This run uses the IHP SG13G2 PDK with a modified .lib file. The gates' delay, capacitance and power values were changed, so the results differ from those of the original IHP SG13G2. The other PDK files (.lef, .gds, wire RC) are unchanged.

<file path="src/rtl/gpu_noc_pkg.sv">
// Shared flit format, origin tag and saturating counter helper for the GPU network interface.
package gpu_noc_pkg;

   localparam int FLIT_W = 16;
   localparam int DEST_W = 6;
   localparam int PAY_W  = FLIT_W - DEST_W;

   typedef struct packed {
      logic [DEST_W-1:0] dest;
      logic [PAY_W-1:0]  payload;
   } flit_t;

   typedef enum logic {
      ORIG_ROUTER = 1'b0,
      ORIG_LOOP   = 1'b1
   } origin_t;

   function automatic logic [15:0] sat_inc(input logic [15:0] v, input logic [1:0] n);
      logic [16:0] s;
      s = {1'b0, v} + {15'd0, n};
      return s[16] ? 16'hFFFF : s[15:0];
   endfunction

endpackage

</file>
<file path="src/rtl/ni_sync_fifo.sv">
// Synchronous FIFO with two ordered write ports (a before b), one read port and an occupancy count.
// The head is read combinationally from storage; callers never push beyond capacity.
module ni_sync_fifo #(
   parameter int W     = 16,
   parameter int DEPTH = 8,
   localparam int AW   = $clog2(DEPTH),
   localparam int CW   = AW + 1
) (
   input  logic          clk,
   input  logic          rst_n,
   input  logic          push_a,
   input  logic [W-1:0]  data_a,
   input  logic          push_b,
   input  logic [W-1:0]  data_b,
   input  logic          pop,
   output logic [W-1:0]  head,
   output logic [CW-1:0] count,
   output logic          full,
   output logic          empty
);

   logic [W-1:0]  mem [DEPTH];
   logic [AW-1:0] wr_ptr, rd_ptr, wr_ptr_b;

   assign wr_ptr_b = push_a ? wr_ptr + AW'(1) : wr_ptr;
   assign head     = mem[rd_ptr];
   assign full     = (count == CW'(DEPTH));
   assign empty    = (count == '0);

   always_ff @(posedge clk or negedge rst_n) begin
      if (!rst_n) begin
         wr_ptr <= '0;
         rd_ptr <= '0;
         count  <= '0;
      end else begin
         wr_ptr <= wr_ptr + AW'(push_a) + AW'(push_b);
         rd_ptr <= rd_ptr + AW'(pop);
         count  <= count + CW'(push_a) + CW'(push_b) - CW'(pop);
      end
   end

   // Storage carries no reset; consumers mask the head while empty.
   always_ff @(posedge clk) begin
      if (push_a) mem[wr_ptr]   <= data_a;
      if (push_b) mem[wr_ptr_b] <= data_b;
   end

endmodule

</file>
<file path="src/rtl/gpu_noc_ni.sv">
// GPU network interface: TX FIFO with credit-based router injection, RX FIFO with destination filtering.
// Define NI_LOOPBACK_EN to move self-addressed TX flits straight into RX without using router credits.
module gpu_noc_ni
   import gpu_noc_pkg::*;
#(
   parameter int NODE_ID    = 31,
   parameter int TX_DEPTH   = 8,
   parameter int RX_DEPTH   = 8,
   parameter int TX_CREDITS = 4,
   parameter int RX_CREDITS = 6,
   localparam int TCW = $clog2(TX_DEPTH) + 1,
   localparam int RCW = $clog2(RX_DEPTH) + 1
) (
   input  logic              ACLK,
   input  logic              ARESETn,
   input  logic [FLIT_W-1:0] gpu_data_in,
   input  logic              gpu_valid_in,
   output logic              gpu_ready_out,
   output logic [FLIT_W-1:0] gpu_data_out,
   output logic              gpu_valid_out,
   input  logic              gpu_ready_in,
   output logic [FLIT_W-1:0] rt_flit_out,
   output logic              rt_valid_out,
   input  logic              rt_credit_in,
   input  logic [FLIT_W-1:0] rt_flit_in,
   input  logic              rt_valid_in,
   output logic              rt_credit_out,
   output logic [TCW-1:0]    tx_count,
   output logic [RCW-1:0]    rx_count,
   output logic [15:0]       drop_count,
   output logic              credit_err
);

   localparam logic [DEST_W-1:0] MY_ID = DEST_W'(NODE_ID);
   localparam int CRW = $clog2(TX_CREDITS + 1) + 1;
   localparam int PW  = $clog2(RX_CREDITS + 1) + 1;
`ifdef NI_LOOPBACK_EN
   localparam int RXW = FLIT_W + 1;
`else
   localparam int RXW = FLIT_W;
`endif

   flit_t          tx_head, rt_in;
   logic           tx_full, tx_empty, tx_push, tx_pop, tx_drop, inject, lb_push, credit_ovf;
   logic [TCW-1:0] tx_next;
   logic [CRW-1:0] tx_credit;
   logic [RXW-1:0] rx_head, rt_entry, lb_entry;
   logic           rx_full, rx_empty, rx_pop, rt_push, rx_drop, rx_viol, cr_mis, cr_pop;
   logic [PW-1:0]  pend, cr_total;

   assign rt_in = rt_flit_in;

`ifdef NI_LOOPBACK_EN
   logic           head_self, head_loop;
   logic [RCW-1:0] loop_cnt;

   assign head_self    = !tx_empty && (tx_head.dest == MY_ID);
   // Router entries are bounded by its credits, so capping loopback entries keeps RX from overflowing.
   assign lb_push      = head_self && !rx_full && (loop_cnt < RCW'(RX_DEPTH - RX_CREDITS));
   assign inject       = !tx_empty && !head_self && (tx_credit != '0);
   assign rt_entry     = {ORIG_ROUTER, rt_flit_in};
   assign lb_entry     = {ORIG_LOOP, tx_head};
   assign head_loop    = (origin_t'(rx_head[FLIT_W]) == ORIG_LOOP);
   assign cr_pop       = rx_pop && !head_loop;
   assign gpu_data_out = rx_empty ? '0 : rx_head[FLIT_W-1:0];

   always_ff @(posedge ACLK or negedge ARESETn) begin
      if (!ARESETn) loop_cnt <= '0;
      else          loop_cnt <= loop_cnt + RCW'(lb_push) - RCW'(rx_pop && head_loop);
   end
`else
   assign lb_push      = 1'b0;
   assign inject       = !tx_empty && (tx_credit != '0);
   assign rt_entry     = rt_flit_in;
   assign lb_entry     = '0;
   assign cr_pop       = rx_pop;
   assign gpu_data_out = rx_empty ? '0 : rx_head;
`endif

   // A full TX FIFO still accepts a flit in a cycle where its head leaves.
   assign tx_pop     = inject || lb_push;
   assign tx_push    = gpu_valid_in && (!tx_full || tx_pop);
   assign tx_drop    = gpu_valid_in && !tx_push;
   assign tx_next    = tx_count + TCW'(tx_push) - TCW'(tx_pop);
   assign credit_ovf = rt_credit_in && !inject && (tx_credit == CRW'(TX_CREDITS));

   assign rx_viol       = rt_valid_in && rx_full;
   assign rt_push       = rt_valid_in && !rx_full && (rt_in.dest == MY_ID);
   assign cr_mis        = rt_valid_in && !rx_full && (rt_in.dest != MY_ID);
   assign rx_drop       = rx_viol || cr_mis;
   assign rx_pop        = !rx_empty && gpu_ready_in;
   assign gpu_valid_out = !rx_empty;
   assign cr_total      = pend + PW'(cr_mis) + PW'(cr_pop);

   ni_sync_fifo #(.W(FLIT_W), .DEPTH(TX_DEPTH)) u_tx_fifo (
      .clk(ACLK), .rst_n(ARESETn),
      .push_a(tx_push), .data_a(gpu_data_in),
      .push_b(1'b0), .data_b('0),
      .pop(tx_pop), .head(tx_head), .count(tx_count),
      .full(tx_full), .empty(tx_empty)
   );

   ni_sync_fifo #(.W(RXW), .DEPTH(RX_DEPTH)) u_rx_fifo (
      .clk(ACLK), .rst_n(ARESETn),
      .push_a(rt_push), .data_a(rt_entry),
      .push_b(lb_push), .data_b(lb_entry),
      .pop(rx_pop), .head(rx_head), .count(rx_count),
      .full(rx_full), .empty(rx_empty)
   );

   always_ff @(posedge ACLK or negedge ARESETn) begin
      if (!ARESETn) begin
         rt_flit_out   <= '0;
         rt_valid_out  <= 1'b0;
         tx_credit     <= CRW'(TX_CREDITS);
         credit_err    <= 1'b0;
         drop_count    <= '0;
         gpu_ready_out <= 1'b1;
         rt_credit_out <= 1'b0;
         pend          <= '0;
      end else begin
         rt_valid_out <= inject;
         if (inject) rt_flit_out <= tx_head;
         if (inject && !rt_credit_in)                       tx_credit <= tx_credit - CRW'(1);
         else if (rt_credit_in && !inject && !credit_ovf)   tx_credit <= tx_credit + CRW'(1);
         credit_err    <= credit_err || credit_ovf || rx_viol;
         drop_count    <= sat_inc(drop_count, 2'(tx_drop) + 2'(rx_drop));
         gpu_ready_out <= (tx_next <= TCW'(TX_DEPTH - 2));
         // At most one credit pulse per cycle; any surplus waits in pend.
         rt_credit_out <= (cr_total != '0);
         pend          <= (cr_total != '0) ? cr_total - PW'(1) : '0;
      end
   end

endmodule

</file>
<file path="config.mk">
export PLATFORM = ihp-sg13g2
export DESIGN_NAME = gpu_noc_ni
export DESIGN_NICKNAME = d
export VERILOG_FILES = /design/src/rtl/gpu_noc_pkg.sv /design/src/rtl/ni_sync_fifo.sv /design/src/rtl/gpu_noc_ni.sv
export SDC_FILE = /design/constraint.sdc
export NUM_CORES = 1
export LEC_CHECK = 0
export BUFFER_PORTS_ARGS = -buffer_cell sg13g2_buf_2
export CORE_ASPECT_RATIO = 0.75
export CORE_UTILIZATION = 35
export DETAILED_ROUTE_END_ITERATION = 8
export LIB_FILES = /design/modified/sg13g2_stdcell_typ_1p20V_25C.lib
export PLACE_DENSITY_LB_ADDON = 0.15
export SLEW_MARGIN = 20
export SYNTH_ARGS = -nofsm -noshare
export SYNTH_HDL_FRONTEND = slang
export SYNTH_SLANG_ARGS = --single-unit
</file>
<file path="constraint.sdc">
create_clock -name ACLK -period 2.4 [get_ports ACLK]
set_clock_uncertainty 0.05 [all_clocks]
set_input_delay 0.48 -clock ACLK [delete_from_list [all_inputs] [get_ports ACLK]]
set_output_delay 0.48 -clock ACLK [all_outputs]
set_load 0.02 [all_outputs]
</file>
<file path="ihp-sg13g2_excerpts/config.mk">
# From ihp-sg13g2/config.mk (excerpt)
# The design's config.mk overrides what is set with ?=.
export DONT_USE_CELLS += \
sg13g2_lgcp_1 \
sg13g2_sighold \
sg13g2_slgcp_1 \
sg13g2_dfrbp_2
export IO_PLACER_V ?= Metal2
export IO_PLACER_H ?= Metal3
export MIN_ROUTING_LAYER    ?= Metal2
export MAX_ROUTING_LAYER    ?= Metal5
</file>
<file path="ihp-sg13g2_excerpts/tech.lef">
# From ihp-sg13g2/lef/sg13g2_tech.lef (excerpt)
LAYER Metal1
  TYPE ROUTING ;
  DIRECTION HORIZONTAL ;
  PITCH 0.42 ;
  WIDTH 0.16 ;
END Metal1
LAYER Metal2
  TYPE ROUTING ;
  DIRECTION VERTICAL ;
  PITCH 0.48 ;
  WIDTH 0.20 ;
END Metal2
LAYER Metal3
  TYPE ROUTING ;
  DIRECTION HORIZONTAL ;
  PITCH 0.42 ;
  WIDTH 0.20 ;
END Metal3
LAYER Metal4
  TYPE ROUTING ;
  DIRECTION VERTICAL ;
  PITCH 0.48 ;
  WIDTH 0.20 ;
END Metal4
LAYER Metal5
  TYPE ROUTING ;
  DIRECTION HORIZONTAL ;
  PITCH 0.42 ;
  WIDTH 0.20 ;
END Metal5
# From ihp-sg13g2/lef/sg13g2_stdcell.lef (excerpt)
SITE CoreSite
  CLASS CORE ;
  SIZE 0.48 BY 3.78 ;
END CoreSite
</file>
<file path="ihp-sg13g2_excerpts/setRC.tcl">
# From ihp-sg13g2/setRC.tcl (excerpt)
# kohm/um and pF/um, for estimates until the routed wires are extracted.
set_layer_rc -layer Metal2 -resistance 2.53519E-03 -capacitance 1.69121E-04
set_layer_rc -layer Metal3 -resistance 1.54329E-03 -capacitance 1.82832E-04
set_layer_rc -layer Metal4 -resistance 6.31424E-04 -capacitance 1.66454E-04
set_layer_rc -layer Metal5 -resistance 6.84051E-04 -capacitance 8.57431E-05
set_wire_rc -signal -resistance 2.07259E-03 -capacitance 1.73072E-04
set_wire_rc -clock -resistance 2.48603E-03 -capacitance 1.44812E-04
</file>
<file path="ihp-sg13g2_excerpts/modified/cells.lib">
/* modified .lib: these are not the original PDK's values */
/* Excerpt of the modified library that the flow read. It holds, for a selection of cell families,
   the type with the most total area after synthesis (run 1). Some cells of the worst setup path
   after layout (run 1) are included. Some of that path's arcs have their delay table, with only the
   index points near the path's slews and loads. Of an arc's conditions, only those that set its
   delay on the path are kept. The other tables are samples, cut to their first index points. Other
   cells, attributes and tables are omitted. */
/* /design/modified/sg13g2_stdcell_typ_1p20V_25C.lib (modified) */
library (sg13g2_stdcell_typ_1p20V_25C) {
  delay_model : table_lookup;
  capacitive_load_unit (1,pf);
  leakage_power_unit : "1pW";
  time_unit : "1ns";
  voltage_unit : "1V";
  nom_voltage : 1.2;
  power_lut_template (POWER_7x7ds1) {
    variable_1 : input_transition_time;
    variable_2 : total_output_net_capacitance;
  }
  lu_table_template (TIMING_DELAY_7x7ds1) {
    variable_1 : input_net_transition;
    variable_2 : total_output_net_capacitance;
  }
  power_lut_template (passive_POWER_7x1ds1) {
    variable_1 : input_transition_time;
  }
  cell (sg13g2_a21oi_1) {
    area : 9.072;
    cell_leakage_power : 136.228;
    pin (Y) {
      direction : "output";
      function : "!((A1*A2)+B1)";
      timing () {
        related_pin : "A1";
        timing_sense : negative_unate;
        timing_type : combinational;
        cell_rise (TIMING_DELAY_7x7ds1) {
          index_1 ("0.0186, 0.0966");
          index_2 ("0.001, 0.0234");
          values ( \
            "0.050663, 0.192999", \
            "0.0784596, 0.228055" \
          );
        }
      }
      internal_power () {
        related_pin : "B1";
        rise_power (POWER_7x7ds1) {
          index_1 ("0.0186, 0.0966");
          index_2 ("0.001, 0.0234, 0.039");
          values ( \
            "0.0035056, 0.00420504, 0.00414052", \
            "0.00341268, 0.00381602, 0.0038911" \
          );
        }
      }
    }
    pin (A1) {
      direction : "input";
      capacitance : 0.00379754;
    }
    pin (A2) {
      direction : "input";
      capacitance : 0.00384236;
    }
    pin (B1) {
      direction : "input";
      capacitance : 0.00362665;
    }
  }
  cell (sg13g2_and2_1) {
    area : 9.072;
    cell_leakage_power : 242.194;
    pin (X) {
      direction : "output";
      function : "(A*B)";
      timing () {
        related_pin : "A";
        timing_sense : positive_unate;
        timing_type : combinational;
        cell_rise (TIMING_DELAY_7x7ds1) {
          index_1 ("0.0186, 0.0966, 0.174");
          index_2 ("0.001, 0.0234, 0.039");
          values ( \
            "0.0669605, 0.136433, 0.180573", \
            "0.0994721, 0.169927, 0.213991", \
            "0.120807, 0.192097, 0.236388" \
          );
        }
      }
    }
    pin (A) {
      direction : "input";
      capacitance : 0.00254256;
    }
    pin (B) {
      direction : "input";
      capacitance : 0.00253612;
    }
  }
  cell (sg13g2_buf_1) {
    area : 7.2576;
    cell_leakage_power : 209.602;
    pin (X) {
      direction : "output";
      function : "A";
    }
    pin (A) {
      direction : "input";
      capacitance : 0.0028066;
    }
  }
  cell (sg13g2_buf_2) {
    area : 9.072;
    pin (X) {
      direction : "output";
      function : "A";
      timing () {
        related_pin : "A";
        timing_sense : positive_unate;
        timing_type : combinational;
        cell_rise (TIMING_DELAY_7x7ds1) {
          index_1 ("0.0186, 0.0966, 0.174, 0.3294");
          index_2 ("0.001, 0.0468, 0.078");
          values ( \
            "0.0734495, 0.165325, 0.222657", \
            "0.122496, 0.215787, 0.273056", \
            "0.15423, 0.249462, 0.306819", \
            "0.200158, 0.300929, 0.357352" \
          );
        }
      }
    }
    pin (A) {
      direction : "input";
      capacitance : 0.00324788;
    }
  }
  cell (sg13g2_buf_8) {
    area : 23.5872;
    pin (X) {
      direction : "output";
      function : "A";
      timing () {
        related_pin : "A";
        timing_sense : positive_unate;
        timing_type : combinational;
        cell_rise (TIMING_DELAY_7x7ds1) {
          index_1 ("0.174, 0.3294");
          index_2 ("0.001, 0.1872, 0.312");
          values ( \
            "0.154942, 0.254475, 0.311623", \
            "0.201536, 0.306916, 0.363601" \
          );
        }
      }
    }
    pin (A) {
      direction : "input";
      capacitance : 0.0106216;
    }
  }
  cell (sg13g2_dfrbpq_1) {
    area : 48.9888;
    cell_leakage_power : 694.302;
    pin (Q) {
      direction : "output";
      function : "IQ";
      timing () {
        related_pin : "CLK";
        timing_sense : non_unate;
        timing_type : rising_edge;
        cell_rise (TIMING_DELAY_7x7ds1) {
          index_1 ("0.0186, 0.0966, 0.174");
          index_2 ("0.0648, 0.108, 0.18");
          values ( \
            "0.350212, 0.474535, 0.681679", \
            "0.389632, 0.514038, 0.721314", \
            "0.416179, 0.540546, 0.74774" \
          );
        }
      }
    }
    pin (CLK) {
      direction : "input";
      capacitance : 0.00324053;
      internal_power () {
        rise_power (passive_POWER_7x1ds1) {
          index_1 ("0.0186, 0.0966");
          values ( \
            "0.0148027, 0.0142851" \
          );
        }
      }
    }
    pin (D) {
      direction : "input";
      capacitance : 0.00166096;
    }
    pin (RESET_B) {
      direction : "input";
      capacitance : 0.00595139;
    }
    ff (IQ,IQN) {
      clear : "RESET_B'";
      clocked_on : "CLK";
      next_state : "D";
    }
  }
  cell (sg13g2_inv_1) {
    area : 5.4432;
    cell_leakage_power : 99.5451;
    pin (Y) {
      direction : "output";
      function : "!(A)";
      timing () {
        related_pin : "A";
        timing_sense : negative_unate;
        timing_type : combinational;
        cell_rise (TIMING_DELAY_7x7ds1) {
          index_1 ("0.0186, 0.0966, 0.174");
          index_2 ("0.001, 0.0234");
          values ( \
            "0.0230325, 0.0950845", \
            "0.0446134, 0.142664", \
            "0.0553944, 0.180354" \
          );
        }
      }
    }
    pin (A) {
      direction : "input";
      capacitance : 0.00389973;
    }
  }
  cell (sg13g2_mux2_1) {
    area : 18.144;
    cell_leakage_power : 270.973;
    pin (X) {
      direction : "output";
      function : "(!S*A0)+(S*A1)";
      internal_power () {
        related_pin : "S";
        rise_power (POWER_7x7ds1) {
          index_1 ("0.0186, 0.0966");
          index_2 ("0.001, 0.0234");
          values ( \
            "0.0103475, 0.0107814", \
            "0.0102434, 0.0106553" \
          );
        }
      }
    }
    pin (A0) {
      direction : "input";
      capacitance : 0.0025303;
    }
    pin (A1) {
      direction : "input";
      capacitance : 0.002625;
    }
    pin (S) {
      direction : "input";
      capacitance : 0.00459578;
    }
  }
  cell (sg13g2_mux4_1) {
    area : 38.1024;
    pin (X) {
      direction : "output";
      function : "(A0*(!S0*!S1))+(A1*(S0*!S1))+(A2*(!S0*S1))+(A3*(S0*S1))";
      timing () {
        related_pin : "S1";
        timing_sense : positive_unate;
        timing_type : combinational;
        when : "(!A1 * A3 * S0)";
        cell_rise (TIMING_DELAY_7x7ds1) {
          index_1 ("0.0186, 0.0966, 0.174");
          index_2 ("0.001, 0.0234");
          values ( \
            "0.0564741, 0.119623", \
            "0.0815683, 0.144804", \
            "0.097738, 0.161887" \
          );
        }
      }
    }
    pin (A0) {
      direction : "input";
      capacitance : 0.00253198;
    }
    pin (A1) {
      direction : "input";
      capacitance : 0.00251136;
    }
    pin (A2) {
      direction : "input";
      capacitance : 0.00253076;
    }
    pin (A3) {
      direction : "input";
      capacitance : 0.00258696;
    }
    pin (S0) {
      direction : "input";
      capacitance : 0.00750639;
    }
    pin (S1) {
      direction : "input";
      capacitance : 0.00456643;
    }
  }
  cell (sg13g2_nand2_1) {
    area : 7.2576;
    pin (Y) {
      direction : "output";
      function : "!(A*B)";
      timing () {
        related_pin : "B";
        timing_sense : negative_unate;
        timing_type : combinational;
        cell_fall (TIMING_DELAY_7x7ds1) {
          index_1 ("0.0186, 0.0966");
          index_2 ("0.001, 0.0234, 0.039");
          values ( \
            "0.0273475, 0.0999765, 0.14965", \
            "0.0465616, 0.128747, 0.179032" \
          );
        }
      }
    }
    pin (A) {
      direction : "input";
      capacitance : 0.0026262;
    }
    pin (B) {
      direction : "input";
      capacitance : 0.00271009;
    }
  }
  cell (sg13g2_nand2b_1) {
    area : 9.072;
    cell_leakage_power : 280.387;
    pin (Y) {
      direction : "output";
      function : "!(!A_N*B)";
    }
    pin (A_N) {
      direction : "input";
      capacitance : 0.00204038;
    }
    pin (B) {
      direction : "input";
      capacitance : 0.00275309;
    }
  }
  cell (sg13g2_nor2_1) {
    area : 7.2576;
    cell_leakage_power : 135.165;
    pin (Y) {
      direction : "output";
      function : "!(A+B)";
      timing () {
        related_pin : "A";
        timing_sense : negative_unate;
        timing_type : combinational;
        cell_rise (TIMING_DELAY_7x7ds1) {
          index_1 ("0.0186, 0.0966");
          index_2 ("0.001, 0.0234");
          values ( \
            "0.0419479, 0.172917", \
            "0.0656106, 0.20404" \
          );
        }
      }
    }
    pin (A) {
      direction : "input";
      capacitance : 0.00273661;
    }
    pin (B) {
      direction : "input";
      capacitance : 0.00262715;
    }
  }
  cell (sg13g2_o21ai_1) {
    area : 9.072;
    cell_leakage_power : 148.169;
    pin (Y) {
      direction : "output";
      function : "!((A1+A2)*B1)";
      timing () {
        related_pin : "A1";
        timing_sense : negative_unate;
        timing_type : combinational;
        cell_rise (TIMING_DELAY_7x7ds1) {
          index_1 ("0.0186, 0.0966");
          index_2 ("0.001, 0.0234");
          values ( \
            "0.0868939, 0.290715", \
            "0.123953, 0.332842" \
          );
        }
      }
    }
    pin (A1) {
      direction : "input";
      capacitance : 0.00404586;
    }
    pin (A2) {
      direction : "input";
      capacitance : 0.00400872;
    }
    pin (B1) {
      direction : "input";
      capacitance : 0.00385156;
    }
  }
  cell (sg13g2_or2_1) {
    area : 9.072;
    cell_leakage_power : 250.471;
    pin (X) {
      direction : "output";
      function : "(A+B)";
      timing () {
        related_pin : "A";
        timing_sense : positive_unate;
        timing_type : combinational;
        cell_rise (TIMING_DELAY_7x7ds1) {
          index_1 ("0.0186, 0.0966");
          index_2 ("0.001, 0.0234");
          values ( \
            "0.0529847, 0.115001", \
            "0.0879186, 0.150426" \
          );
        }
      }
    }
    pin (A) {
      direction : "input";
      capacitance : 0.00281437;
    }
    pin (B) {
      direction : "input";
      capacitance : 0.00261872;
    }
  }
  cell (sg13g2_tiehi) {
    area : 7.2576;
    cell_leakage_power : 114.971;
    pin (L_HI) {
      direction : "output";
      function : "1";
    }
  }
  cell (sg13g2_xnor2_1) {
    area : 14.5152;
    cell_leakage_power : 259.04;
    pin (Y) {
      direction : "output";
      function : "!(A^B)";
      timing () {
        related_pin : "A";
        timing_sense : non_unate;
        timing_type : combinational;
        cell_rise (TIMING_DELAY_7x7ds1) {
          index_1 ("0.0186, 0.0966, 0.174");
          index_2 ("0.001, 0.0234, 0.039");
          values ( \
            "0.0495005, 0.169638, 0.251476", \
            "0.0745634, 0.198911, 0.28108", \
            "0.090133, 0.224194, 0.307073" \
          );
        }
      }
    }
    pin (A) {
      direction : "input";
      capacitance : 0.00624019;
    }
    pin (B) {
      direction : "input";
      capacitance : 0.00564802;
    }
  }
}
</file>
(results with the modified .lib)
=== Word-level counts from Yosys, hierarchy flattened ===
Memories as Yosys holds them, arrays and structs flattened. A register that Yosys moved wholly into a read port is not among the register bits.
Cells that the tools add are included.

* Input bits: 38
* Latch bits: 0
* Logic and storage cells: 75
* Memories kept: 2
* Bits in read-only memories: 0
* Memory bits (writable): 256
* Output and inout bits: 61
* Bits in registers: 48

{| class="wikitable"
|+ Memories
! memory !! depth !! bits a word !! rd ports !! clocked after memory_dff !! write ports !! RTL line !! RTL
|-
| u_rx_fifo.mem || 8 || 16 || 1 || 0 || 1 || ni_sync_fifo.sv:22 || <nowiki>logic [W-1:0] mem [DEPTH];</nowiki>
|-
| u_tx_fifo.mem || 8 || 16 || 1 || 1 || 1 || ni_sync_fifo.sv:22 ||
|}

* $add $sub $neg: 15
* Divide/modulo/power cells: 0
* Bitwise operators: 0
* Muxes and demuxes: 9
* Equal/unequal tests: 5
* Magnitude comparators: 1
* Multiply operators: 0
* Reduce and logical (&&, ||, !) cells: 30
* Shift operators: 0

{| class="wikitable"
|+ Operator list
! operator !! number
|-
| two-way mux 16 bit || 2
|-
| adder 16 x 2 -> 17 bit || 1
|-
| adder 4 x 1 -> 4 bit || 4
|-
| adder 3 x 1 -> 3 bit || 4
|-
| logical AND 1 bit || 12
|-
| two-way mux 4 bit || 3
|-
| zero test 1 bit || 9
|-
| equality test 4 bit (second input constant) || 2
|-
| zero test 4 bit || 2
|-
| nonzero test 4 bit || 2
|-
| subtractor 4 x 1 -> 4 bit || 2
|-
| subtractor 4 x 1 -> 4 bit (second input constant) || 2
|-
| equality test 6 x 5 -> 1 bit (second input constant) || 1
|-
| != test 6 x 5 -> 1 bit (second input constant) || 1
|-
| adder 4 x 1 -> 4 bit (second input constant) || 1
|-
| equality test 4 x 3 -> 1 bit (second input constant) || 1
|-
| less-or-equal comparator 4 x 3 -> 1 bit (second input constant) || 1
|-
| logical OR 1 bit || 4
|-
| two-way mux 1 bit || 4
|-
| adder 1 x 1 -> 2 bit || 1
|-
| nonzero test 2 bit || 1
|}

=== Longest topological paths before layout ===
Gate-level depths: netlist (run 1).

* Word-level depth: 10
* Mapped depth: 10
* Depth with buffers taken out: 6

=== Modules after synthesis ===
A second synthesis (run 1) with hierarchy kept.

* Cell total of the unflattened synthesis: 1780
* Area total of the unflattened synthesis: 32369.3 µm²

{| class="wikitable"
|+ By module, submodules not included
! module !! cells an instance !! sequential area each (µm²) !! area each (µm²) !! times used
|-
| ni_sync_fifo || 765 || 6760.5 || 14051.9 || 2
|-
| gpu_noc_ni || 250 || 2155.5 || 4265.6 || 1
|}

=== Least setup slack after synthesis (run 1) ===
OpenSTA, ideal clock, no wires.

* Path kind: register to output
* Start: register u_rx_fifo.rd_ptr[2]
* End: output gpu_data_out[13]
* Path buffers: 2
* Arrival: 1.271 ns
* Stages on the path, launching flop included: 6
* Setup slack: 0.599 ns
* Required time: 1.870 ns
* Cells stage by stage: dfrbpq_1 -> buf_1 -> buf_1 -> mux4_1 -> nand2b_1 -> a21oi_1

* Word-level cells in the longest chain between the ends: 2

{| class="wikitable"
|+ Ends and longest elaborated chain
! item !! RTL line !! RTL
|-
| from (decl) || ni_sync_fifo.sv:23 || <nowiki>logic [AW-1:0] wr_ptr, rd_ptr, wr_ptr_b;</nowiki>
|-
| from (signal assigned) || ni_sync_fifo.sv:37 || <nowiki>rd_ptr <= rd_ptr + AW'(pop);</nowiki>
|-
| memory (8 x 16 bit) || -- ||
|-
| two-way mux 16 bit || gpu_noc_ni.sv:77 || <nowiki>assign gpu_data_out = rx_empty ? '0 : rx_head;</nowiki>
|-
| to (decl) || gpu_noc_ni.sv:19 || <nowiki>output logic [FLIT_W-1:0] gpu_data_out,</nowiki>
|}

Every way passes these cells.

=== Worst setup path in the final report (run 1) ===
* Start: register u_rx_fifo.rd_ptr[0]
* End: output gpu_data_out[9]

Same word-level chain as after synthesis.

=== Cells and area after synthesis (run 1), for the excerpt's cell types ===
{| class="wikitable"
|+ Cells by type
! library cell !! number !! area of all instances (µm²)
|-
| dfrbpq_1 || 320 || 15676.4
|-
| mux2_1 || 215 || 3901.0
|-
| mux4_1 || 64 || 2438.6
|-
| a21oi_1 || 64 || 580.6
|-
| nand2b_1 || 45 || 408.2
|-
| buf_1 || 44 || 319.3
|-
| xnor2_1 || 20 || 290.3
|-
| buf_2 || 31 || 281.2
|-
| nand2_1 || 38 || 275.8
|-
| nor2_1 || 32 || 232.2
|-
| buf_8 || 9 || 212.3
|-
| or2_1 || 21 || 190.5
|-
| and2_1 || 17 || 154.2
|-
| o21ai_1 || 17 || 154.2
|-
| inv_1 || 16 || 87.1
|-
| tiehi || 1 || 7.3
|-
| other types (21) || 126 || 1456.9
|-
| all cells || 1080 || 26666.2
|}

=== Slew, load and delay along the final worst setup path (run 1) ===
With extracted wires. A load is pins plus wire; the timer also models wire resistance, so a delay can differ from the table's value at that load.

* Path kind: register to output
* Launch clock arrival: 0.3920 ns

{| class="wikitable"
|+ Arc by arc
! library cell !! timing arc !! edges !! wire delay to the input (ns) !! slew at the input (ns) !! fanout !! load capacitance (pF) !! arc delay (ns) !! output arrival (ns)
|-
| dfrbpq_1 || CLK -> Q || rise -> rise || 0.0000 || 0.0341 || 8 || 0.0755 || 0.3873 || 0.7793
|-
| buf_8 || A -> X || rise -> rise || 0.0010 || 0.3214 || 8 || 0.0539 || 0.2287 || 1.0090
|-
| buf_2 || A -> X || rise -> rise || 0.0010 || 0.0660 || 6 || 0.0506 || 0.2023 || 1.2122
|-
| mux4_1 || S1 -> X || rise -> rise || 0.0014 || 0.1438 || 1 || 0.0098 || 0.1165 || 1.3302
|-
| nand2_1 || B -> Y || rise -> fall || 0.0002 || 0.0506 || 1 || 0.0058 || 0.0515 || 1.3819
|-
| a21oi_1 || A1 -> Y || fall -> rise || 0.0000 || 0.0591 || 1 || 0.0102 || 0.1248 || 1.5067
|-
| buf_2 || A -> X || rise -> rise || 0.0002 || 0.1234 || 1 || 0.0232 || 0.1790 || 1.6858
|}

* Arrival: 1.6861 ns
* Required time: 1.8700 ns
* Setup slack: 0.1839 ns

(results with the modified .lib)
==> impl_metrics.env, run 1 <==
export IMPL_status="completed"
export IMPL_vias_per_cell=5.79
export IMPL_period_minus_slack_ns=2.22
export IMPL_num_tap_cells=0
export IMPL_grt_overflow_total=0
export IMPL_wl_um=47100
export IMPL_io_pins=99
export IMPL_cts_root_buf="buf_16"
export IMPL_synthDistinctLibCells=37
export IMPL_metal3_length_um=24700
export IMPL_core_um2=74600
export IMPL_syn_to_final_growth_pct=18.3
export IMPL_gp_congestion=0.484
export IMPL_clock_latency_ns=0.39
export IMPL_fin_util=0.423
export IMPL_cp_common_cell="buf_2"
export IMPL_syn_area_um2=26700
export IMPL_port_buffers=98
export IMPL_wl_metal4_um=231
export IMPL_setup_viol=0
export IMPL_firstDrtPassIters=4
export IMPL_avgSynthCellArea_um2=24.7
export IMPL_drive_above_1_share=0.119
export IMPL_synth_seq_cells=320
export IMPL_drv_fanout=0
export IMPL_crit_path_end_kind="output port"
export IMPL_synth_area_leader_cell="dfrbpq_1"
export IMPL_cts_tree="built"
export IMPL_fillers=4340
export IMPL_grt_max_degree=9
export IMPL_fin_tns_setup_ns=0
export IMPL_clock_sinks=320
export IMPL_htreeDepth=3
export IMPL_die_height_um=274
export IMPL_slew_viol_final=0
export IMPL_crit_fanout=8
export IMPL_max_clock_freq_ghz=0.451
export IMPL_drc_errors=0
export IMPL_powerDensity_nw_per_um2=733
export IMPL_cts_buffers=49
export IMPL_synth_top_cell_area_share=0.588
export IMPL_finalPower_mw=23.1
export IMPL_top_layer="Metal4"
export IMPL_final_cell_mix="dfrbpq_1, tiehi, mux2_1, buf_2, buf_1"
export IMPL_pre_cts_slack_ns=0.190
export IMPL_cts_setup_buffers=0
export IMPL_grt_pass1_wl_um=71100
export IMPL_synth_cells=1080
export IMPL_cts_buffer_depth=3
export IMPL_die_x_um=354
export IMPL_fp_dieArea_um2=96900
export IMPL_hp_class="reg -> reg"
export IMPL_synth_area_leaders="dfrbpq_1, mux2_1, mux4_1"
export IMPL_finalCritPeriodShare=0.923
export IMPL_diodes=0
export IMPL_rsz0062_at_grt="no"
export IMPL_antenna_found_initial=0
export IMPL_critPathSlowestCell="dfrbpq_1"
export IMPL_critPathArrivalTime_ns=1.69
export IMPL_slowest_delay_ns=0.39
export IMPL_holdWs_ns=0.222
export IMPL_ir_worst_vdd_mv=7.04
export IMPL_crit_type="reg -> out"
export IMPL_start_util=0.358
export IMPL_wire_per_inst_um=31.4
export IMPL_power_leakage_nw=5540
export IMPL_synthFlopType="dfrbpq_1"
export IMPL_yosysSeqAreaShare=0.588
export IMPL_maxSlewHeadroom=0.729
export IMPL_clkTransAtPathRegs_ns=0.03
export IMPL_hold_buffers=0
export IMPL_placementRows=62
export IMPL_first_iter_violations=271
export IMPL_metal2_length_um=22100
export IMPL_fin_ws_ns=0.184
export IMPL_hpwlAfterDp_um=35000
export IMPL_hold_viol=0
export IMPL_path_cells="buf_8 -> buf_2 -> mux4_1 -> nand2_1 -> a21oi_1 -> buf_2"
export IMPL_final_common_cell="dfrbpq_1"
export IMPL_vias=8675
export IMPL_grt_pass1_vias=9746
export IMPL_yosys_warnings=1
export IMPL_cap_violations=0
export IMPL_cp_data_required_time_ns=1.87
export IMPL_ant_nets=0
export IMPL_grt_usage=0.0630
export IMPL_cp_start_kind="flop"
export IMPL_num_nets_final=1537
export IMPL_worst_pin_slew_ns=0.679
-- cells in the mapped netlist, types with 7 or more instances --
master	instances
nand2_1	38
mux4_1	64
nor2_1	32
or2_1	21
a21oi_1	64
inv_1	16
nand4_1	12
nor2b_1	25
buf_4	11
mux2_1	215
and2_1	17
xnor2_1	20
buf_1	44
nand2b_1	45
o21ai_1	17
buf_2	31
nor4_1	8
nand3_1	21
buf_8	9
a221oi_1	7
dfrbpq_1	320
-- what timing repair did --
action                                 in CTS  in global routing
setup endpoints to repair                   0                  4
endpoints found under the hold margin       0                  0
resized for setup                           0                  4
-- metal layers --
metal / up-vias / GRT usage
Metal1: 4749 / -
Metal2: 3880 / 0.130
Metal3: 46 / 0.122
Metal4: 0 / 0
Metal5: - / 0
-- report_power, final --
group | internal (mW) | switching [mW]
Combinational | 3.12 | 1.93
Sequential | 12.6 | 0.635
Clock | 3.05 | 1.80
Total | 18.7 | 4.36
-- metrics by stage --
step,cells,instance area (um^2)
5_1_grt,1497,31500
6_report,1497,31500
3_3_place_gp,1448,29300
4_1_cts,1497,31500
2_1_floorplan,1335,28500
3_5_place_dp,1448,29300
-- state kept, by name (all words and copies together) (netlist names) --
register and cells:
gpu_ready_out 1, rt_valid_out 1, u_rx_fifo.rd_ptr 3, u_rx_fifo.count 4, pend 4, drop_count 16, tx_credit 4, u_rx_fifo.wr_ptr 3
u_tx_fifo.wr_ptr 3, rt_flit_out 16, u_tx_fifo.mem 128, u_rx_fifo.mem 128, u_tx_fifo.count 4, credit_err 1, u_tx_fifo.rd_ptr 3, rt_credit_out 1
-- logic make-up (layout without fill, tap and decap cells) --
kind of cell | after synthesis | after routing | synth area share
DFF | 320 | 320 | 0.588
muxes | 279 | 279 | 0.238
and+or+nand+nor | 251 | 251 | 0.0861
buffers and inverters | 113 | 275 | 0.0417
AOI/OAI and AO/OA | 94 | 94 | 0.0343
xor gates and xnor gates | 22 | 22 | 0.0120
other | 1 | 256 | 0.000272
-- layout make-up --
cell class | instances | area, um^2 | area share
inverter | 17 | 94.3 | 0.00299
timing repair buffer | 209 | 1820 | 0.0576
clock buffer | 49 | 2220 | 0.0705
sequential | 320 | 15700 | 0.497
multi-input combinational | 646 | 9870 | 0.313
tie | 256 | 1860 | 0.0589
-- worst max-delay path: cells and delay by family, from the launching register on --
family | cells | cell delay (ns)
compound gates | 1 | 0.12
mux | 1 | 0.12
flops | 1 | 0.39
buf+inv | 3 | 0.61
simple gates | 1 | 0.05
-- path summary, 6_finish.rpt --
check | start | to | slack, ns | cells past startpoint
worst max-delay path | u_rx_fifo.rd_ptr[0]$_DFF_PN0_ | gpu_data_out[9] | 0.18 | 6
worst min-delay path | u_rx_fifo.mem[7][12]$_DFFE_PP_ | u_rx_fifo.mem[7][12]$_DFFE_PP_ | 0.22 | 1
worst max register to register | tx_credit[0]$_DFFE_PN0P_ | u_tx_fifo.mem[6][9]$_DFFE_PP_ | 0.44 | 6
worst min register to register | u_rx_fifo.mem[7][12]$_DFFE_PP_ | u_rx_fifo.mem[7][12]$_DFFE_PP_ | 0.22 | 1
max in group asynchronous | ARESETn | drop_count[8]$_DFF_PN0_ | 1.34 | 3
min in group asynchronous | ARESETn | rt_flit_out[5]$_DFFE_PN0P_ | 0.53 | 2
Note: power is estimated with default switching activity, not from simulation.
==> run 2: changes to the inputs <==
--- a/config.mk
+++ b/config.mk
@@ -5,6 +5,7 @@
 export SDC_FILE = /design/constraint.sdc
 export NUM_CORES = 1
 export LEC_CHECK = 0
+export ABC_AREA = 1
 export BUFFER_PORTS_ARGS = -buffer_cell sg13g2_buf_2
 export CORE_ASPECT_RATIO = 0.75
 export CORE_UTILIZATION = 35
@@ -14,4 +15,5 @@
 export SLEW_MARGIN = 20
 export SYNTH_ARGS = -nofsm -noshare
 export SYNTH_HDL_FRONTEND = slang
+export SYNTH_HIERARCHICAL = 1
 export SYNTH_SLANG_ARGS = --single-unit
(results with the modified .lib)
==> impl_metrics.env, run 2 <==
export IMPL_status="completed"
export IMPL_die_x_um=397
export IMPL_syn_to_final_growth_pct=17.0
export IMPL_htreeDepth=3
export IMPL_synthTopCellsByCount="nand2_1, nand3_1, dfrbpq_1, inv_1, o21ai_1"
export IMPL_drive_above_1_share=0.0954
export IMPL_hold_viol=0
export IMPL_wl_metal4_um=744
export IMPL_clock_sinks=320
export IMPL_fillers=6171
export IMPL_r2r_end="drop_count[0]$_DFF_PN0_"
export IMPL_dp_cells=2969
export IMPL_final_cell_mix="nand2_1, nand3_1, dfrbpq_1, tiehi, inv_1"
export IMPL_maxSlewHeadroom=0.679
export IMPL_metal2_length_um=36100
export IMPL_final_common_cell="nand2_1"
export IMPL_rr_startpoint="u_tx_fifo/count[2]$_DFF_PN0_"
export IMPL_placementRows=71
export IMPL_drv_fanout=0
export IMPL_clkTransAtPathRegs_ns=0.04
export IMPL_diodes=0
export IMPL_cp_top_family="buffers and inverters"
export IMPL_rsz0062_at_grt="yes"
export IMPL_max_clock_freq_ghz=0.452
export IMPL_placed_cell_area_um2=37700
export IMPL_slew_viol_final=0
export IMPL_port_buffers=98
export IMPL_switching_power_mw=7.45
export IMPL_synthFlopType="dfrbpq_1"
export IMPL_cp_common_cell="nor2b_1"
export IMPL_ant_nets=0
export IMPL_min_to="u_tx_fifo/mem[6][2]$_DFFE_PP_"
export IMPL_powerDensity_nw_per_um2=712
export IMPL_top_usage_layer="Metal2"
export IMPL_first_iter_violations=826
export IMPL_core_um2=96900
export IMPL_pwr_share_comb=0.298
export IMPL_fp_dieArea_um2=121000
export IMPL_grt_pass1_vias=17000
export IMPL_hpwlAfterDp_um=57600
export IMPL_stdcell_area_um2=40100
export IMPL_num_nets_final=3060
export IMPL_period_minus_slack_ns=2.21
export IMPL_use_metal2=0.174
export IMPL_synth_area_leader_cell="dfrbpq_1"
export IMPL_io_pins=99
export IMPL_firstDrtPassIters=5
export IMPL_synthDistinctLibCells=29
export IMPL_switching_share=0.261
export IMPL_gp_congestion=0.481
export IMPL_start_util=0.354
export IMPL_largestRegisters="u_rx_fifo/mem: 128 flops, u_tx_fifo/mem: 128 flops"
export IMPL_vias_per_cell=5.34
export IMPL_slowest_delay_ns=0.26
export IMPL_synth_cells=2472
export IMPL_cts_buffer_depth=3
export IMPL_die_height_um=306
export IMPL_cp_data_required_time_ns=1.87
export IMPL_grt_usage=0.0778
export IMPL_yosysSeqAreaShare=0.457
export IMPL_power_leakage_nw=7240
export IMPL_grt_overflow_total=0
export IMPL_critPathBufInv=4
export IMPL_holdCritStartpoint="u_tx_fifo/mem[6][2]$_DFFE_PP_"
export IMPL_drc_errors=0
export IMPL_metal4_usage=0.000210
export IMPL_grt_pass1_wl_um=114000
export IMPL_crit_fanout=8
export IMPL_clock_latency_ns=0.41
export IMPL_seqPwrFrac=0.530
export IMPL_crit_type="reg -> out"
export IMPL_cts_buffers=49
export IMPL_hp_class="reg -> reg"
export IMPL_critPathArrivalTime_ns=1.68
export IMPL_cts_tree="built"
export IMPL_worst_r2r_setup_slack_ns=0.24
export IMPL_setup_viol=0
export IMPL_cap_violations=0
export IMPL_gr_usage_metal3=0.140
export IMPL_crit_path_end_kind="output port"
export IMPL_cp_start_kind="flop"
export IMPL_yosysMostFrequentCell="nand2_1"
export IMPL_vias=16100
export IMPL_final_cells=3020
export IMPL_synth_area_leaders="dfrbpq_1, nand3_1, nand2_1"
export IMPL_path_cells="inv_8 -> buf_8 -> buf_4 -> a21oi_1 -> o21ai_1 -> nand3_1 -> nor2b_1 -> nor2b_1 -> buf_2"
export IMPL_antenna_found_initial=0
export IMPL_syn_area_um2=34300
export IMPL_internal_power_mw=21.1
export IMPL_finalCritPeriodShare=0.921
export IMPL_clockPowerShare=0.172
export IMPL_ir_worst_vdd_mv=13.7
export IMPL_yosys_warnings=5
export IMPL_avgSynthCellArea_um2=13.9
export IMPL_synth_top_cell_area_share=0.457
export IMPL_synth_seq_cells=320
export IMPL_worst_pin_slew_ns=0.804
export IMPL_grt_max_degree=37
export IMPL_wire_per_inst_um=23.8
export IMPL_hold_buffers=0
export IMPL_cts_root_buf="buf_16"
export IMPL_wl_um=71900
export IMPL_critPathSlowestCell="dfrbpq_2"
export IMPL_hold_depth=2
export IMPL_rr_worst_depth=15
export IMPL_metal3_length_um=35000
export IMPL_num_tap_cells=0
run 2: metrics by stage:
stage | total power [mW] | hold WS, ns | setup TNS [ns] | utilization | worst slack [ns]
global route | 30.2 | 0.173 | -0.327 | 0.414 | -0.0600
finish | 28.6 | 0.227 | 0 | 0.414 | 0.189
detailed placement | 23.5 | 0.217 | -0.490 | 0.389 | -0.118
global placement | 23.4 | 0.216 | 0 | 0.389 | 0.0512
CTS | 28.5 | 0.172 | 0 | 0.413 | 0.0174
floorplan | 21.3 | 0.206 | 0 | - | 0.453
run 2: worst reg2reg max path: cells and delay by family (launching register included):
kind | cells | stage delay [ns]
flip-flops | 1 | 0.23
buffers and inverters | 3 | 0.44
AND/OR/NAND/NOR | 12 | 1.30
run 2: worst max path at each step:
stage,from,endpoint,slack [ns],cells past startpoint
detailed placement,rt_flit_in[10],u_rx_fifo/mem[1][12]$_DFFE_PP_,-0.12,15
floorplan,u_tx_fifo/count[1]$_DFF_PN0_,drop_count[12]$_DFF_PN0_,0.45,16
global route,u_rx_fifo/rd_ptr[2]$_DFF_PN0_,gpu_data_out[14],-0.06,10
global placement,rt_flit_in[10],drop_count[7]$_DFF_PN0_,0.05,17
finish,u_rx_fifo/rd_ptr[2]$_DFF_PN0_,gpu_data_out[9],0.19,9
CTS,u_rx_fifo/count[1]$_DFF_PN0_,gpu_data_out[9],0.02,5
run 2: logic make-up (layout without fill, tap and decap cells):
kind of cell    count (synthesis)  count (layout)  synth area share
buf+inv                       387             580            0.0992
mux                            16              16           0.00846
other cells                     3             358          0.000634
compound gates                272             272            0.0719
flops                         320             320             0.457
xor+xnor                       43              43            0.0182
simple gates                 1431            1431             0.345
run 2: layout make-up:
class	instances	area [um^2]	area share
timing repair buffer	304	3010	0.0750
sequential	320	15700	0.391
inverter	227	1340	0.0333
multi-input combinational	1762	15300	0.381
clock buffer	49	2220	0.0554
tie	358	2600	0.0647
run 2: timing repair:
action / in CTS / in global routing
setup endpoints to repair: 17 / 52
resized for setup: 18 / 26
gates cloned: 0 / 0
setup buffers: 1 / 1
run 2: routing by layer:
layer   share of wire  vias to the layer above
Metal2           0.50                     6951
Metal4          0.010                        4
Metal1              -                     8971
Metal3           0.49                      195
Metal5        0.00024                        -
run 2: power groups by stage:
stage / logic, mW / clock network (mW) / registers [mW]
floorplan: 6.22 / 0 / 15.1
global placement: 8.16 / 0 / 15.2
detailed placement: 8.27 / 0 / 15.2
CTS: 8.39 / 5.01 / 15.2
global route: 9.63 / 5.21 / 15.3
finish: 8.52 / 4.92 / 15.1
==> run 3: changes to the inputs <==
--- a/config.mk
+++ b/config.mk
@@ -8,7 +8,7 @@
 export ABC_AREA = 1
 export BUFFER_PORTS_ARGS = -buffer_cell sg13g2_buf_2
 export CORE_ASPECT_RATIO = 0.75
-export CORE_UTILIZATION = 35
+export CORE_UTILIZATION = 60
 export DETAILED_ROUTE_END_ITERATION = 8
 export LIB_FILES = /design/modified/sg13g2_stdcell_typ_1p20V_25C.lib
 export PLACE_DENSITY_LB_ADDON = 0.15
(results with the modified .lib)
==> impl_metrics.env, run 3 (synthesis gave the netlist of run 2 again) <==
export IMPL_hp_class="in -> reg"
export IMPL_switching_power_mw=7.40
export IMPL_core_um2=56200
export IMPL_grt_usage=0.117
export IMPL_grt_max_degree=37
export IMPL_internal_power_mw=20.7
export IMPL_crit_path_end_kind="output port"
export IMPL_regArea_um2=15700
export IMPL_gp_congestion=0.507
export IMPL_hold_depth=3
export IMPL_cap_violations=0
export IMPL_min_to="u_tx_fifo/mem[4][5]$_DFFE_PP_"
export IMPL_first_iter_violations=954
export IMPL_grt_pass1_vias=16900
export IMPL_start_util=0.610
export IMPL_period_minus_slack_ns=2.30
export IMPL_hold_buffers=0
export IMPL_status="completed"
export IMPL_io_pins=99
export IMPL_drc_errors=0
export IMPL_finalCritPeriodShare=0.957
export IMPL_cts_buffer_depth=3
export IMPL_holdWs_ns=0.186
export IMPL_drv_fanout=0
export IMPL_final_common_cell="nand2_1"
export IMPL_die_x_um=311
export IMPL_antenna_found_initial=0
export IMPL_switching_share=0.263
export IMPL_clockPowerShare=0.160
export IMPL_ir_worst_vdd_mv=17.0
export IMPL_largestRegisters="u_rx_fifo/mem: 128 flops, u_tx_fifo/mem: 128 flops"
export IMPL_cts_tree="built"
export IMPL_worst_r2r_setup_slack_ns=0.21
export IMPL_fillers=2797
export IMPL_htreeDepth=3
export IMPL_clock_sinks=320
export IMPL_crit_fanout=7
export IMPL_critPathArrivalTime_ns=1.77
export IMPL_rsz0062_at_grt="yes"
export IMPL_port_buffers=98
export IMPL_hpwlAfterDp_um=54200
export IMPL_diodes=0
export IMPL_grt_pass1_wl_um=108000
export IMPL_seqPwrFrac=0.539
export IMPL_pwr_share_comb=0.301
export IMPL_wire_per_inst_um=22.9
export IMPL_final_cell_mix="nand2_1, nand3_1, dfrbpq_1, tiehi, inv_1"
export IMPL_ant_nets=0
export IMPL_cp_start_kind="flop"
export IMPL_fp_dieArea_um2=75300
export IMPL_vias_per_cell=5.61
export IMPL_clkTransAtPathRegs_ns=0.04
export IMPL_holdCritStartpoint="gpu_data_in[5]"
export IMPL_rr_worst_depth=13
export IMPL_power_leakage_nw=2360
export IMPL_hold_viol=0
export IMPL_slew_viol_final=0
export IMPL_vias=16800
export IMPL_powerDensity_nw_per_um2=713
export IMPL_setup_viol=0
export IMPL_num_tap_cells=0
export IMPL_r2r_end="u_tx_fifo/mem[5][8]$_DFFE_PP_"
export IMPL_wl_um=68800
export IMPL_placementRows=54
export IMPL_worst_pin_slew_ns=0.737
export IMPL_firstDrtPassIters=5
export IMPL_clock_latency_ns=0.48
export IMPL_syn_to_final_growth_pct=14.9
export IMPL_cts_root_buf="buf_8"
export IMPL_num_nets_final=3042
export IMPL_cts_setup_buffers=0
export IMPL_rr_startpoint="u_tx_fifo/count[0]$_DFF_PN0_"
export IMPL_max_clock_freq_ghz=0.435
export IMPL_die_height_um=242
export IMPL_cts_buffers=49
export IMPL_grt_overflow_total=0
export IMPL_cp_data_required_time_ns=1.87
export IMPL_fin_tns_setup_ns=0
export IMPL_maxSlewHeadroom=0.706
export IMPL_multi_input_area_um2=15200
export IMPL_crit_type="reg -> out"
export IMPL_drive_above_1_share=0.0843
run 3: cell types whose count changed in the layout (fill, tap and decap cells not counted), moves of 3 or more:
cell | previous run | this run
buf_2 | 125 | 122
buf_4 | 19 | 11
buf_8 | 27 | 16
buf_16 | 49 | 41
buf_1 | 133 | 145
run 3: worst max-delay path by stage:
stage                                  startpoint                            end  slack [ns]  cells past startpoint
CTS                 u_rx_fifo/rd_ptr[2]$_DFF_PN0_                gpu_data_out[7]      0.0009                      9
floorplan            u_tx_fifo/count[1]$_DFF_PN0_       drop_count[12]$_DFF_PN0_        0.45                     16
detailed placement                 rt_flit_in[10]  u_rx_fifo/mem[1][7]$_DFFE_PP_       -0.21                     12
finish              u_rx_fifo/rd_ptr[2]$_DFF_PN0_                gpu_data_out[4]        0.10                      9
global route        u_rx_fifo/rd_ptr[2]$_DFF_PN0_               gpu_data_out[12]       -0.06                      9
global placement                   rt_flit_in[10]  u_rx_fifo/mem[1][9]$_DFFE_PP_       -0.15                     12
run 3: layer usage:
layer / routed length [um] / vias to the layer above / GRT usage
Metal1: - / 8922 / -
Metal2: 34200 / 7456 / 0.273
Metal3: 32400 / 451 / 0.202
Metal4: 2250 / 0 / 0.00218
Metal5: 0 / - / 0
run 3: power groups by stage:
stage                     clock, mW  sequential (mW)  combinational [mW]
final                          4.49             15.2                8.45
after detailed placement          0             15.2                8.13
after CTS                      4.54             15.1                8.22
after global placement            0             15.2                7.87
after floorplan                   0             15.1                6.22
after global routing           4.71             15.3                9.38
run 3: worst max-delay path, cell delays in order, from the launching register on:
cell and delay (ns):
dfrbpq_2 0.25, inv_8 0.07, buf_4 0.13, buf_4 0.14
a21oi_1 0.10, o21ai_1 0.17, nand3_1 0.05, nor2b_1 0.09
nor2b_1 0.12, buf_2 0.16
run 3: per-stage QoR:
| step | worst slack [ns] | total power [mW] | cell area (um^2) | cells | utilization |
|---|---|---|---|---|---|
| finish | 0.103 | 28.1 | 39400 | 3002 | 0.701 |
| global route | -0.0630 | 29.4 | 39400 | 3002 | 0.701 |
| floorplan | 0.453 | 21.3 | 36900 | 2827 | - |
| detailed placement | -0.207 | 23.4 | 37200 | 2953 | 0.662 |
| CTS | 0.000901 | 27.9 | 39300 | 3002 | 0.699 |
| global placement | -0.148 | 23.0 | 37200 | 2953 | 0.662 |
run 3: layout make-up:
| cell class | count | share of cell area |
|---|---|---|
| clock buffer | 49 | 0.0514 |
| inverter | 227 | 0.0339 |
| multi-input combinational | 1762 | 0.387 |
| sequential | 320 | 0.398 |
| tie | 358 | 0.0659 |
| timing repair buffer | 286 | 0.0642 |
run 3: what timing repair did:
action	4_1_cts	5_1_grt
endpoints found under the setup margin	17	35
resized for setup	15	22
cloned	0	0
